**src/rtl/wb_port_arbiter_if.sv**
```systemverilog
// Bundle of writeback, multi-cycle result, decode and register-file signals
// shared between the writeback port arbiter and its surroundings.
interface wb_port_arbiter_if;
  logic        wb_we;
  logic [4:0]  wb_rd;
  logic [31:0] wb_data;

  logic        mdu_issue;
  logic [4:0]  mdu_issue_rd;
  logic        mdu_valid;
  logic [4:0]  mdu_rd;
  logic [31:0] mdu_data;
  logic        mdu_ready;

  logic [4:0]  dec_rs;
  logic [4:0]  dec_rt;
  logic [4:0]  dec_rd;
  logic        hazard;
  logic        pipe_stall;

  logic        rf_we;
  logic [4:0]  rf_rd;
  logic [31:0] rf_wd;
  logic [1:0]  fifo_count;
  logic [31:0] pend_mask;

  modport slave (
    input  wb_we, wb_rd, wb_data,
    input  mdu_issue, mdu_issue_rd, mdu_valid, mdu_rd, mdu_data,
    input  dec_rs, dec_rt, dec_rd,
    output mdu_ready, hazard, pipe_stall,
    output rf_we, rf_rd, rf_wd, fifo_count, pend_mask
  );

  modport master (
    output wb_we, wb_rd, wb_data,
    output mdu_issue, mdu_issue_rd, mdu_valid, mdu_rd, mdu_data,
    output dec_rs, dec_rt, dec_rd,
    input  mdu_ready, hazard, pipe_stall,
    input  rf_we, rf_rd, rf_wd, fifo_count, pend_mask
  );
endinterface

```
**src/rtl/wb_port_arbiter.sv**
```systemverilog
// Shares one register-file write port between the pipeline writeback stage and
// a 2-entry in-order FIFO of multi-cycle results, with a pending-write scoreboard.
module wb_port_arbiter (
  input  logic             clock,
  input  logic             reset,
  wb_port_arbiter_if.slave bus
);

  typedef struct packed {
    logic [4:0]  rd;
    logic [31:0] data;
  } entry_t;

  typedef enum logic [1:0] {
    GRANT_IDLE,
    GRANT_WB,
    GRANT_FIFO
  } grant_e;

  entry_t      fifo_q [2];
  logic        head_q, head_d;
  logic        tail_q, tail_d;
  logic [1:0]  count_q, count_d;
  logic [1:0]  starve_q, starve_d;
  logic [31:0] pend_q, pend_d;
  logic        rf_we_q, rf_we_d;
  logic [4:0]  rf_rd_q, rf_rd_d;
  logic [31:0] rf_wd_q, rf_wd_d;

  grant_e      grant;
  entry_t      head_entry;
  logic        ready;
  logic        stall;
  logic        push;
  logic        pop;

  always_comb begin
    ready      = (count_q != 2'd2);
    stall      = (starve_q == 2'd3);
    head_entry = fifo_q[head_q];
    push       = bus.mdu_valid && ready && (bus.mdu_rd != '0);

    // A starved FIFO pre-empts the pipeline; wb_* is not even looked at then.
    grant = GRANT_IDLE;
    if (stall)
      grant = GRANT_FIFO;
    else if (bus.wb_we && (bus.wb_rd != '0))
      grant = GRANT_WB;
    else if (count_q != '0)
      grant = GRANT_FIFO;

    pop = (grant == GRANT_FIFO);
  end

  always_comb begin
    head_d   = head_q;
    tail_d   = tail_q;
    count_d  = count_q;
    starve_d = starve_q;
    pend_d   = pend_q;
    rf_we_d  = 1'b0;
    rf_rd_d  = rf_rd_q;
    rf_wd_d  = rf_wd_q;

    if (push)
      tail_d = tail_q + 1'b1;
    if (pop)
      head_d = head_q + 1'b1;

    case ({push, pop})
      2'b10:   count_d = count_q + 2'd1;
      2'b01:   count_d = count_q - 2'd1;
      default: count_d = count_q;
    endcase

    if (pop)
      starve_d = '0;
    else if ((count_q == 2'd2) && (starve_q != 2'd3))
      starve_d = starve_q + 2'd1;

    unique case (grant)
      GRANT_WB: begin
        rf_we_d = 1'b1;
        rf_rd_d = bus.wb_rd;
        rf_wd_d = bus.wb_data;
      end
      GRANT_FIFO: begin
        rf_we_d = 1'b1;
        rf_rd_d = head_entry.rd;
        rf_wd_d = head_entry.data;
      end
      default: ;
    endcase

    // Clear before set so a same-cycle re-issue keeps the bit pending.
    if (pop)
      pend_d[head_entry.rd] = 1'b0;
    if (bus.mdu_issue && (bus.mdu_issue_rd != '0))
      pend_d[bus.mdu_issue_rd] = 1'b1;
  end

  always_ff @(posedge clock or posedge reset) begin
    if (reset) begin
      head_q   <= 1'b0;
      tail_q   <= 1'b0;
      count_q  <= '0;
      starve_q <= '0;
      pend_q   <= '0;
      rf_we_q  <= 1'b0;
      rf_rd_q  <= '0;
      rf_wd_q  <= '0;
    end else begin
      head_q   <= head_d;
      tail_q   <= tail_d;
      count_q  <= count_d;
      starve_q <= starve_d;
      pend_q   <= pend_d;
      rf_we_q  <= rf_we_d;
      rf_rd_q  <= rf_rd_d;
      rf_wd_q  <= rf_wd_d;
    end
  end

  // Storage needs no reset: an empty count makes stale entries unreachable.
  always_ff @(posedge clock) begin
    if (push)
      fifo_q[tail_q] <= '{rd: bus.mdu_rd, data: bus.mdu_data};
  end

  assign bus.mdu_ready  = ready;
  assign bus.pipe_stall = stall;
  assign bus.fifo_count = count_q;
  assign bus.pend_mask  = pend_q;
  assign bus.rf_we      = rf_we_q;
  assign bus.rf_rd      = rf_rd_q;
  assign bus.rf_wd      = rf_wd_q;
  assign bus.hazard     = ((bus.dec_rs != '0) && pend_q[bus.dec_rs]) ||
                          ((bus.dec_rt != '0) && pend_q[bus.dec_rt]) ||
                          ((bus.dec_rd != '0) && pend_q[bus.dec_rd]);

endmodule

```
**src/flat_wrapper.sv**
```systemverilog
// flat-port wrapper written by rule: the top's interface ports become plain ports
module wb_port_arbiter_flat 
  (clock, reset, bus_wb_we, bus_wb_rd, bus_wb_data, bus_mdu_issue, bus_mdu_issue_rd, bus_mdu_valid, bus_mdu_rd, bus_mdu_data, bus_dec_rs, bus_dec_rt, bus_dec_rd, bus_mdu_ready, bus_hazard, bus_pipe_stall, bus_rf_we, bus_rf_rd, bus_rf_wd, bus_fifo_count, bus_pend_mask);
  wb_port_arbiter_if bus_i ();
  input  logic clock;
  input  logic reset;
  input wire logic [$bits(bus_i.wb_we)-1:0] bus_wb_we;
  input wire logic [$bits(bus_i.wb_rd)-1:0] bus_wb_rd;
  input wire logic [$bits(bus_i.wb_data)-1:0] bus_wb_data;
  input wire logic [$bits(bus_i.mdu_issue)-1:0] bus_mdu_issue;
  input wire logic [$bits(bus_i.mdu_issue_rd)-1:0] bus_mdu_issue_rd;
  input wire logic [$bits(bus_i.mdu_valid)-1:0] bus_mdu_valid;
  input wire logic [$bits(bus_i.mdu_rd)-1:0] bus_mdu_rd;
  input wire logic [$bits(bus_i.mdu_data)-1:0] bus_mdu_data;
  input wire logic [$bits(bus_i.dec_rs)-1:0] bus_dec_rs;
  input wire logic [$bits(bus_i.dec_rt)-1:0] bus_dec_rt;
  input wire logic [$bits(bus_i.dec_rd)-1:0] bus_dec_rd;
  output wire logic [$bits(bus_i.mdu_ready)-1:0] bus_mdu_ready;
  output wire logic [$bits(bus_i.hazard)-1:0] bus_hazard;
  output wire logic [$bits(bus_i.pipe_stall)-1:0] bus_pipe_stall;
  output wire logic [$bits(bus_i.rf_we)-1:0] bus_rf_we;
  output wire logic [$bits(bus_i.rf_rd)-1:0] bus_rf_rd;
  output wire logic [$bits(bus_i.rf_wd)-1:0] bus_rf_wd;
  output wire logic [$bits(bus_i.fifo_count)-1:0] bus_fifo_count;
  output wire logic [$bits(bus_i.pend_mask)-1:0] bus_pend_mask;
  assign bus_i.wb_we = bus_wb_we;
  assign bus_i.wb_rd = bus_wb_rd;
  assign bus_i.wb_data = bus_wb_data;
  assign bus_i.mdu_issue = bus_mdu_issue;
  assign bus_i.mdu_issue_rd = bus_mdu_issue_rd;
  assign bus_i.mdu_valid = bus_mdu_valid;
  assign bus_i.mdu_rd = bus_mdu_rd;
  assign bus_i.mdu_data = bus_mdu_data;
  assign bus_i.dec_rs = bus_dec_rs;
  assign bus_i.dec_rt = bus_dec_rt;
  assign bus_i.dec_rd = bus_dec_rd;
  assign bus_mdu_ready = bus_i.mdu_ready;
  assign bus_hazard = bus_i.hazard;
  assign bus_pipe_stall = bus_i.pipe_stall;
  assign bus_rf_we = bus_i.rf_we;
  assign bus_rf_rd = bus_i.rf_rd;
  assign bus_rf_wd = bus_i.rf_wd;
  assign bus_fifo_count = bus_i.fifo_count;
  assign bus_pend_mask = bus_i.pend_mask;
  wb_port_arbiter u_core (.clock(clock), .reset(reset), .bus(bus_i));
endmodule
```
**config.mk**
```make
export PLATFORM = ihp-sg13g2
export DESIGN_NAME = wb_port_arbiter_flat
export DESIGN_NICKNAME = d
export VERILOG_FILES = /design/src/rtl/wb_port_arbiter_if.sv /design/src/rtl/wb_port_arbiter.sv /design/src/flat_wrapper.sv
export SDC_FILE = /design/constraint.sdc
export NUM_CORES = 1
export LEC_CHECK = 0
export BUFFER_PORTS_ARGS = -buffer_cell sg13g2_buf_2
export CAP_MARGIN = 10
export CORE_MARGIN = 25
export CORE_UTILIZATION = 56
export CTS_BUF_LIST = sg13g2_buf_4 sg13g2_buf_8 sg13g2_buf_16
export CTS_CLUSTER_SIZE = 6
export DETAILED_ROUTE_END_ITERATION = 8
export GPL_TIMING_DRIVEN = 1
export HOLD_SLACK_MARGIN = 0.06
export MAX_ROUTING_LAYER = Metal4
export PLACE_DENSITY = 0.83
export SYNTH_ARGS = -nofsm -noshare
export SYNTH_HDL_FRONTEND = slang
export SYNTH_SLANG_ARGS = --single-unit
```
**constraint.sdc**
```tcl
create_clock -name clock -period 2.81 [get_ports clock]
set_clock_uncertainty 0.2 [all_clocks]
set_input_delay 0.4215 -clock clock [delete_from_list [all_inputs] [get_ports clock]]
set_output_delay 0.4215 -clock clock [all_outputs]
set_load 0.05 [all_outputs]
```
==> metrics.txt, run 1 <==
buffer type at the clock tree root sg13g2_buf_8; via density per instance 6.149; cell repeated most along the worst path sg13g2_buf_2; first-pass detailed-route iteration total 4; worst path arrival time 1.75 ns; routed wirelength normalized by instance count 30.74 microns; area leader, netlist sg13g2_dfrbpq_1; leakage power 0.5480 uW; Critical Path Fanout Max 8; total track usage 0.1365; share of the core filled with cells 0.7475; dominant cell by count in the synthesized netlist sg13g2_dfrbpq_1; Post-synth top flop sg13g2_dfrbpq_1; setup repair after global routing missed its margin false; Worst Tran Pin Value 0.4600 ns; IO Count 174; wire length on Metal3 14,090 microns; number of remaining DRC errors 0; insertion delay to the later sink of the worst-skew pair 0.37 ns; layout-stage area growth over the synthesis result 30.27%; synth top area cells sg13g2_dfrbpq_1 53%, sg13g2_mux2_1 15%, sg13g2_mux4_1 5.5%; antenna fix cells 0; total setup buffers inserted after CTS 0; TritonCTS Buffers 49; Post-Route WL 32,150 microns; post-cts sizing count 0; number of placement rows 41; number of DRC markers in iteration 0 452; worst setup slack before clock tree synthesis 0.5362 ns; headroom to the max-slew limit 0.8166; number of tap cells inserted 0; most frequent cells after synthesis 150 x sg13g2_dfrbpq_1, 116 x sg13g2_mux2_1, 70 x sg13g2_o21ai_1, 47 x sg13g2_inv_1, 45 x sg13g2_nor2b_1; overall via count from detail_route 6,432; Reg clk slew, reported paths 0.02 ns; Buf/Inv on CP 3; fraction of final layout cells sized beyond drive strength 1 0.2275; power share of the combinational group 0.298; Max Cap Viol 0; synthesized area per cell 20.08 sq um; cell family with most CP delay buffers and inverters; post-layout net count 1,137; antenna violation net count after detailed routing 0; max-slew violation total from the final report 0; worst stage delay on the critical path 0.29 ns; data required time of the critical path 2.19 ns; ratio of total power to cell area 541.1 mW/mm^2; number of instances in the synthesized netlist 695; Hold-fix buffers, CTS 39; total gr overflow 0; proportion of synthesized chip area in sequential cells 0.5265; core area 0.02433 sq mm; share of the clock period used by the worst path 0.8434; ordered cell list for the critical path buf_2 -> buf_1 -> mux4_1 -> and4_1 -> a221oi_1 -> and3_1 -> nand4_1 -> buf_2; Power Internal 7033 uW; max frequency 421.9 MHz; highest-delay cell along the critical path sg13g2_mux4_1; fraction of post-synthesis cell area in the top cell type by area 0.5265; path class of the lowest-slack min-delay path reg -> reg; proportion of power drawn by flip-flops and latches 0.455; TNS Setup 0 ns; horizontal die dimension 207.9 microns; endpoints failing setup 0; Netlist cell types 36; pins over their fanout limit 1; Setup Crit Path Kind in -> out; switching power of the nets 2806 uW; last weighted congestion value of the routability-driven placer 0.7447; via count of the first global-routing pass 6,562; Min Hold Slack 0.06200 ns; final critical-path required period 2.370 ns; clock tree from TritonCTS built; share of power burned in the clock network 0.247; wire length of the first global-routing pass 47,700 microns; number of failing hold endpoints at the final stage 0; kind of start point of the critical path input port; clock net sink count 150; Synth Warn # 1; Metal2 WL 16,590 microns; pin count of the biggest net entering global routing 17; Metal4 Wirelength 1477 microns; net switching fraction of the power 0.2852; largest vdd supply drop 6206 uV; type of element capturing the critical path output pin; vertical die dimension 207.9 microns; Synth Cell Area 0.01396 sq mm; failing checks max-fanout violations; register bit count reported by yosys 150; status finished with violations; maximum buffer depth of the clock tree 3; Starting Density 0.5738; CTS HTree Levels 5; number of antenna violations at the first check in global routing 0; final worst-path setup slack 0.4399 ns; die area 0.04321 sq mm; HPWL reported at the end of detailed placement 23,440 microns; count of buffers inserted at the top-level ports 173
cell type report:
cell class | count | area [sq um]
Clock buffer | 49 | 1504
Timing Repair Buffer | 266 | 2611
Sequential cell | 150 | 7348
Tie cell | 74 | 537.1
Multi-Input combinational cell | 450 | 5873
Inverter | 47 | 255.8
Clock inverter | 10 | 54.43
Fill cell | 974 | 6142
power by group through the flow:
| stage | Sequential [uW] | Combinational (uW) | Clock, uW |
|---|---|---|---|
| after global routing | 4550 | 3150 | 2560 |
| after detailed placement | 4480 | 2850 | 0 |
| after global placement | 4460 | 2790 | 0 |
| final | 4470 | 2930 | 2440 |
| after floorplan | 4900 | 1670 | 0 |
| after CTS | 4470 | 2910 | 2440 |
placed cells by master (no fill, tap or decap), types with 5 or more instances in the layout:
cell type | netlist | final
sg13g2_buf_2 | 18 | 175
sg13g2_dfrbpq_1 | 150 | 150
sg13g2_mux2_1 | 116 | 116
sg13g2_tiehi | 1 | 74
sg13g2_o21ai_1 | 70 | 70
sg13g2_inv_1 | 47 | 57
sg13g2_buf_1 | 19 | 51
sg13g2_nor2b_1 | 45 | 45
sg13g2_nand2_1 | 44 | 44
sg13g2_dlygate4sd3_1 | 0 | 40
sg13g2_a21oi_1 | 39 | 39
sg13g2_a22oi_1 | 38 | 38
sg13g2_buf_8 | 3 | 33
sg13g2_mux4_1 | 20 | 20
sg13g2_buf_16 | 0 | 16
sg13g2_nor2_1 | 14 | 14
sg13g2_nand2b_1 | 11 | 11
sg13g2_nor3_2 | 8 | 8
sg13g2_nor4_1 | 6 | 6
sg13g2_xnor2_1 | 5 | 5
sg13g2_nor3_1 | 5 | 5
registers in the layout, summed over array words and instances (netlist names):
name and flops:
u_core.bus.rf_we 1, u_core.bus.pend_mask 32, u_core.head_q 1, u_core.tail_q 1, u_core.fifo_q 74, u_core.bus.rf_rd 5
u_core.starve_q 2, u_core.bus.rf_wd 32, u_core.bus.fifo_count 2
layer usage:
layer / up-vias / share of wire / GRT usage
Metal3: 252 / 0.44 / 0.1520
Metal5: - / 0 / -
Metal2: 2955 / 0.52 / 0.2506
Metal4: 0 / 0.046 / 0.002484
Metal1: 3225 / - / -
cell families (layout without fill, tap and decap cells):
kind of cell / after synthesis / after routing / share of synthesized area
simple gates: 153 / 153 / 0.1006
flops: 150 / 150 / 0.5265
xor+xnor: 6 / 6 / 0.006240
other cells: 1 / 74 / 0.0005200
compound gates: 155 / 155 / 0.1084
mux: 136 / 136 / 0.2054
buf+inv: 94 / 372 / 0.05226
tightest hold or removal path, stage by stage, from the launching register on:
cell and delay (ns):
sg13g2_dfrbpq_1 0.17, sg13g2_inv_1 0.03, sg13g2_a21oi_1 0.03
path summary, 6_finish.rpt:
path	from	to	slack [ns]	depth (start not counted)
max	bus_dec_rt[1]	bus_hazard	0.44	8
min	u_core.bus.pend_mask[0]	u_core.bus.pend_mask[0]	0.06	2
max reg2reg	u_core.bus.fifo_count[0]	u_core.fifo_q[0][16]	0.94	6
min reg2reg	u_core.bus.pend_mask[0]	u_core.bus.pend_mask[0]	0.06	2
max in group asynchronous	reset	u_core.bus.rf_we	1.50	5
min in group asynchronous	reset	u_core.tail_q	0.24	2
metrics by stage:
stage,total power [uW],instances,instance area [sq um]
after floorplan,6575,768,14490
after global placement,7243,947,15970
after detailed placement,7329,947,15970
after CTS,9824,1045,18170
after global routing,10270,1046,18180
final,9839,1046,18180
No activity file was read; power rests on OpenSTA's default activity.
==> inputs of run 2 (changes only) <==
Settings changed: CORE_UTILIZATION 56 to 50, PLACE_DENSITY 0.83 to 0.78.
Clock period 2.81 ns to 1.95 ns, I/O delays scaled along.
==> run 2 against run 1 <==
The run ends with max-fanout violations, negative setup slack unresolved. Cell area is 5.3% higher. Register-to-register slack got worse by 0.60 ns. Via count increased by 2.5%. Highest routed layer unchanged.
==> metrics.txt, run 2 (synthesis gave the netlist of run 1 again) <==
Post-Route WL 33,380 microns; Min-Delay Startpoint bus_mdu_issue_rd[0]; proportion of power drawn by flip-flops and latches 0.452; leakage power 0.6718 uW; type of element capturing the critical path output pin; max frequency 510.4 MHz; cell count of the worst reg-to-reg path 7; ratio of total power to cell area 747.6 mW/mm^2; Critical Path Fanout Max 6; number of antenna violations at the first check in global routing 0; number of DRC markers in iteration 0 393; number of flip-flops in the largest register 74; endpoints failing setup 1; number of inserted filler cells in the final layout 1,149; R2R setup slack 0.34 ns; die area 0.04712 sq mm; layout-stage area growth over the synthesis result 37.20%; final worst-path setup slack -0.009061 ns; buffer type at the clock tree root sg13g2_buf_8; number of remaining DRC errors 0; path class of the lowest-slack min-delay path in -> reg; status finished with violations; total track usage 0.1277; overall via count from detail_route 6,592; Critical R2R Launch u_core.starve_q[0]; worst setup slack before clock tree synthesis 0.1068 ns; pins over their fanout limit 1; Most flops, register u_core.fifo_q; switching power of the nets 4053 uW; CP startpoint u_core.bus.pend_mask[8]; Setup Crit Path Kind reg -> out; most frequent cells in the layout 180 x sg13g2_buf_2, 127 x sg13g2_dfrbpq_1, 116 x sg13g2_mux2_1; Reg clk slew, reported paths 0.02 ns; Starting Density 0.5156; count of buffers inserted at the top-level ports 173; number of placement rows 43; final critical-path required period 1.959 ns; horizontal die dimension 217.1 microns; TNS Setup -0.009061 ns; worst path arrival time 1.47 ns; first-pass detailed-route iteration total 4; setup repair after global routing missed its margin true; pin count of the biggest net entering global routing 17; data required time of the critical path 1.46 ns; power share of the combinational group 0.302; fraction of final layout cells sized beyond drive strength 1 0.2516; Cells after DPL 954; headroom to the max-slew limit 0.8549; number of failing hold endpoints at the final stage 0; failing checks max-fanout violations, negative setup slack; TritonCTS Buffers 49; HPWL reported at the end of detailed placement 23,460 microns; max-slew violation total from the final report 0; share of the clock period used by the worst path 1.005; kind of start point of the critical path flip-flop; vertical die dimension 217.1 microns; share of power burned in the clock network 0.246; maximum buffer depth of the clock tree 3; net switching fraction of the power 0.2830; clock tree from TritonCTS built; antenna fix cells 0; CTS HTree Levels 5; routed wirelength normalized by instance count 30.21 microns; instance count along the most critical hold path 4; final std cell area, no fill 0.01915 sq mm; via count of the first global-routing pass 6,803; antenna violation net count after detailed routing 0; core area 0.02707 sq mm; number of tap cells inserted 0; Power, Total 14,320 uW; via density per instance 5.966; wire length of the first global-routing pass 49,890 microns; most frequent standard cell in the layout excluding fill and tap cells sg13g2_buf_2; total gr overflow 0; Max Cap Viol 0; Worst Tran Pin Value 0.3638 ns; insertion delay to the later sink of the worst-skew pair 0.38 ns; placement-stage cell area 0.01611 sq mm; IO Count 174; final standard cell count with taps included and fillers excluded 1,105; largest vdd supply drop 16,400 uV; last weighted congestion value of the routability-driven placer 0.7094; post-layout net count 1,196; Power Internal 10,260 uW; clock net sink count 150; Critical R2R Capture u_core.bus.rf_rd[2]; Hold Path Sink u_core.bus.pend_mask[8]
run 2: layer usage:
| layer | share of wire | wire (microns) | GRT usage | vias to the layer above |
|---|---|---|---|---|
| Metal1 | - | - | - | 3346 |
| Metal3 | 0.43 | 14520 | 0.1445 | 227 |
| Metal5 | 0 | 0 | - | - |
| Metal2 | 0.52 | 17340 | 0.2313 | 3019 |
| Metal4 | 0.046 | 1525 | 0.002753 | 0 |
run 2: per-stage QoR:
stage,hold WS (ns),utilization
CTS,0.06922,0.7053
global route,0.06186,0.7074
finish,0.07454,0.7074
detailed placement,0.07425,0.5951
floorplan,0.06170,-
global placement,0.06810,0.5951
run 2: worst max-delay path by stage:
| stage | endpoint | depth (start not counted) |
|---|---|---|
| floorplan | bus_hazard | 6 |
| global placement | bus_hazard | 7 |
| detailed placement | bus_hazard | 7 |
| CTS | bus_hazard | 6 |
| global route | bus_hazard | 6 |
| finish | bus_hazard | 6 |
run 2: critical path, cell delays in order (launching register included):
cell and delay, ns:
sg13g2_dfrbpq_2 0.22, sg13g2_mux4_1 0.19, sg13g2_mux2_1 0.12, sg13g2_a221oi_1 0.13, sg13g2_and3_1 0.15, sg13g2_nand4_1 0.11
sg13g2_buf_4 0.14
run 2: cell type report:
cell class / count / area, sq um / area share
tie: 74 / 537.1 / 0.02804
multi-input combinational: 450 / 5895 / 0.3078
clock inverter: 10 / 54.43 / 0.002842
inverter: 47 / 257.6 / 0.01345
sequential: 150 / 7390 / 0.3859
timing repair buffer: 325 / 3513 / 0.1834
clock buffer: 49 / 1504 / 0.07854
run 2: power by group through the flow:
stage | Sequential (uW) | Combinational, uW | Clock, uW
finish | 6470 | 4320 | 3530
global route | 6580 | 4660 | 3710
CTS | 6460 | 4270 | 3540
detailed placement | 6470 | 4110 | 0
global placement | 6440 | 4050 | 0
floorplan | 7060 | 2410 | 0
run 2: timing repair:
item | CTS | global route
resized for setup | 25 | 1
pin swaps | 2 | 3
setup buffers | 7 | 4
endpoints found under the setup margin | 1 | 1
hold buffers | 80 | 1
hold endpoints to repair | 117 | 1
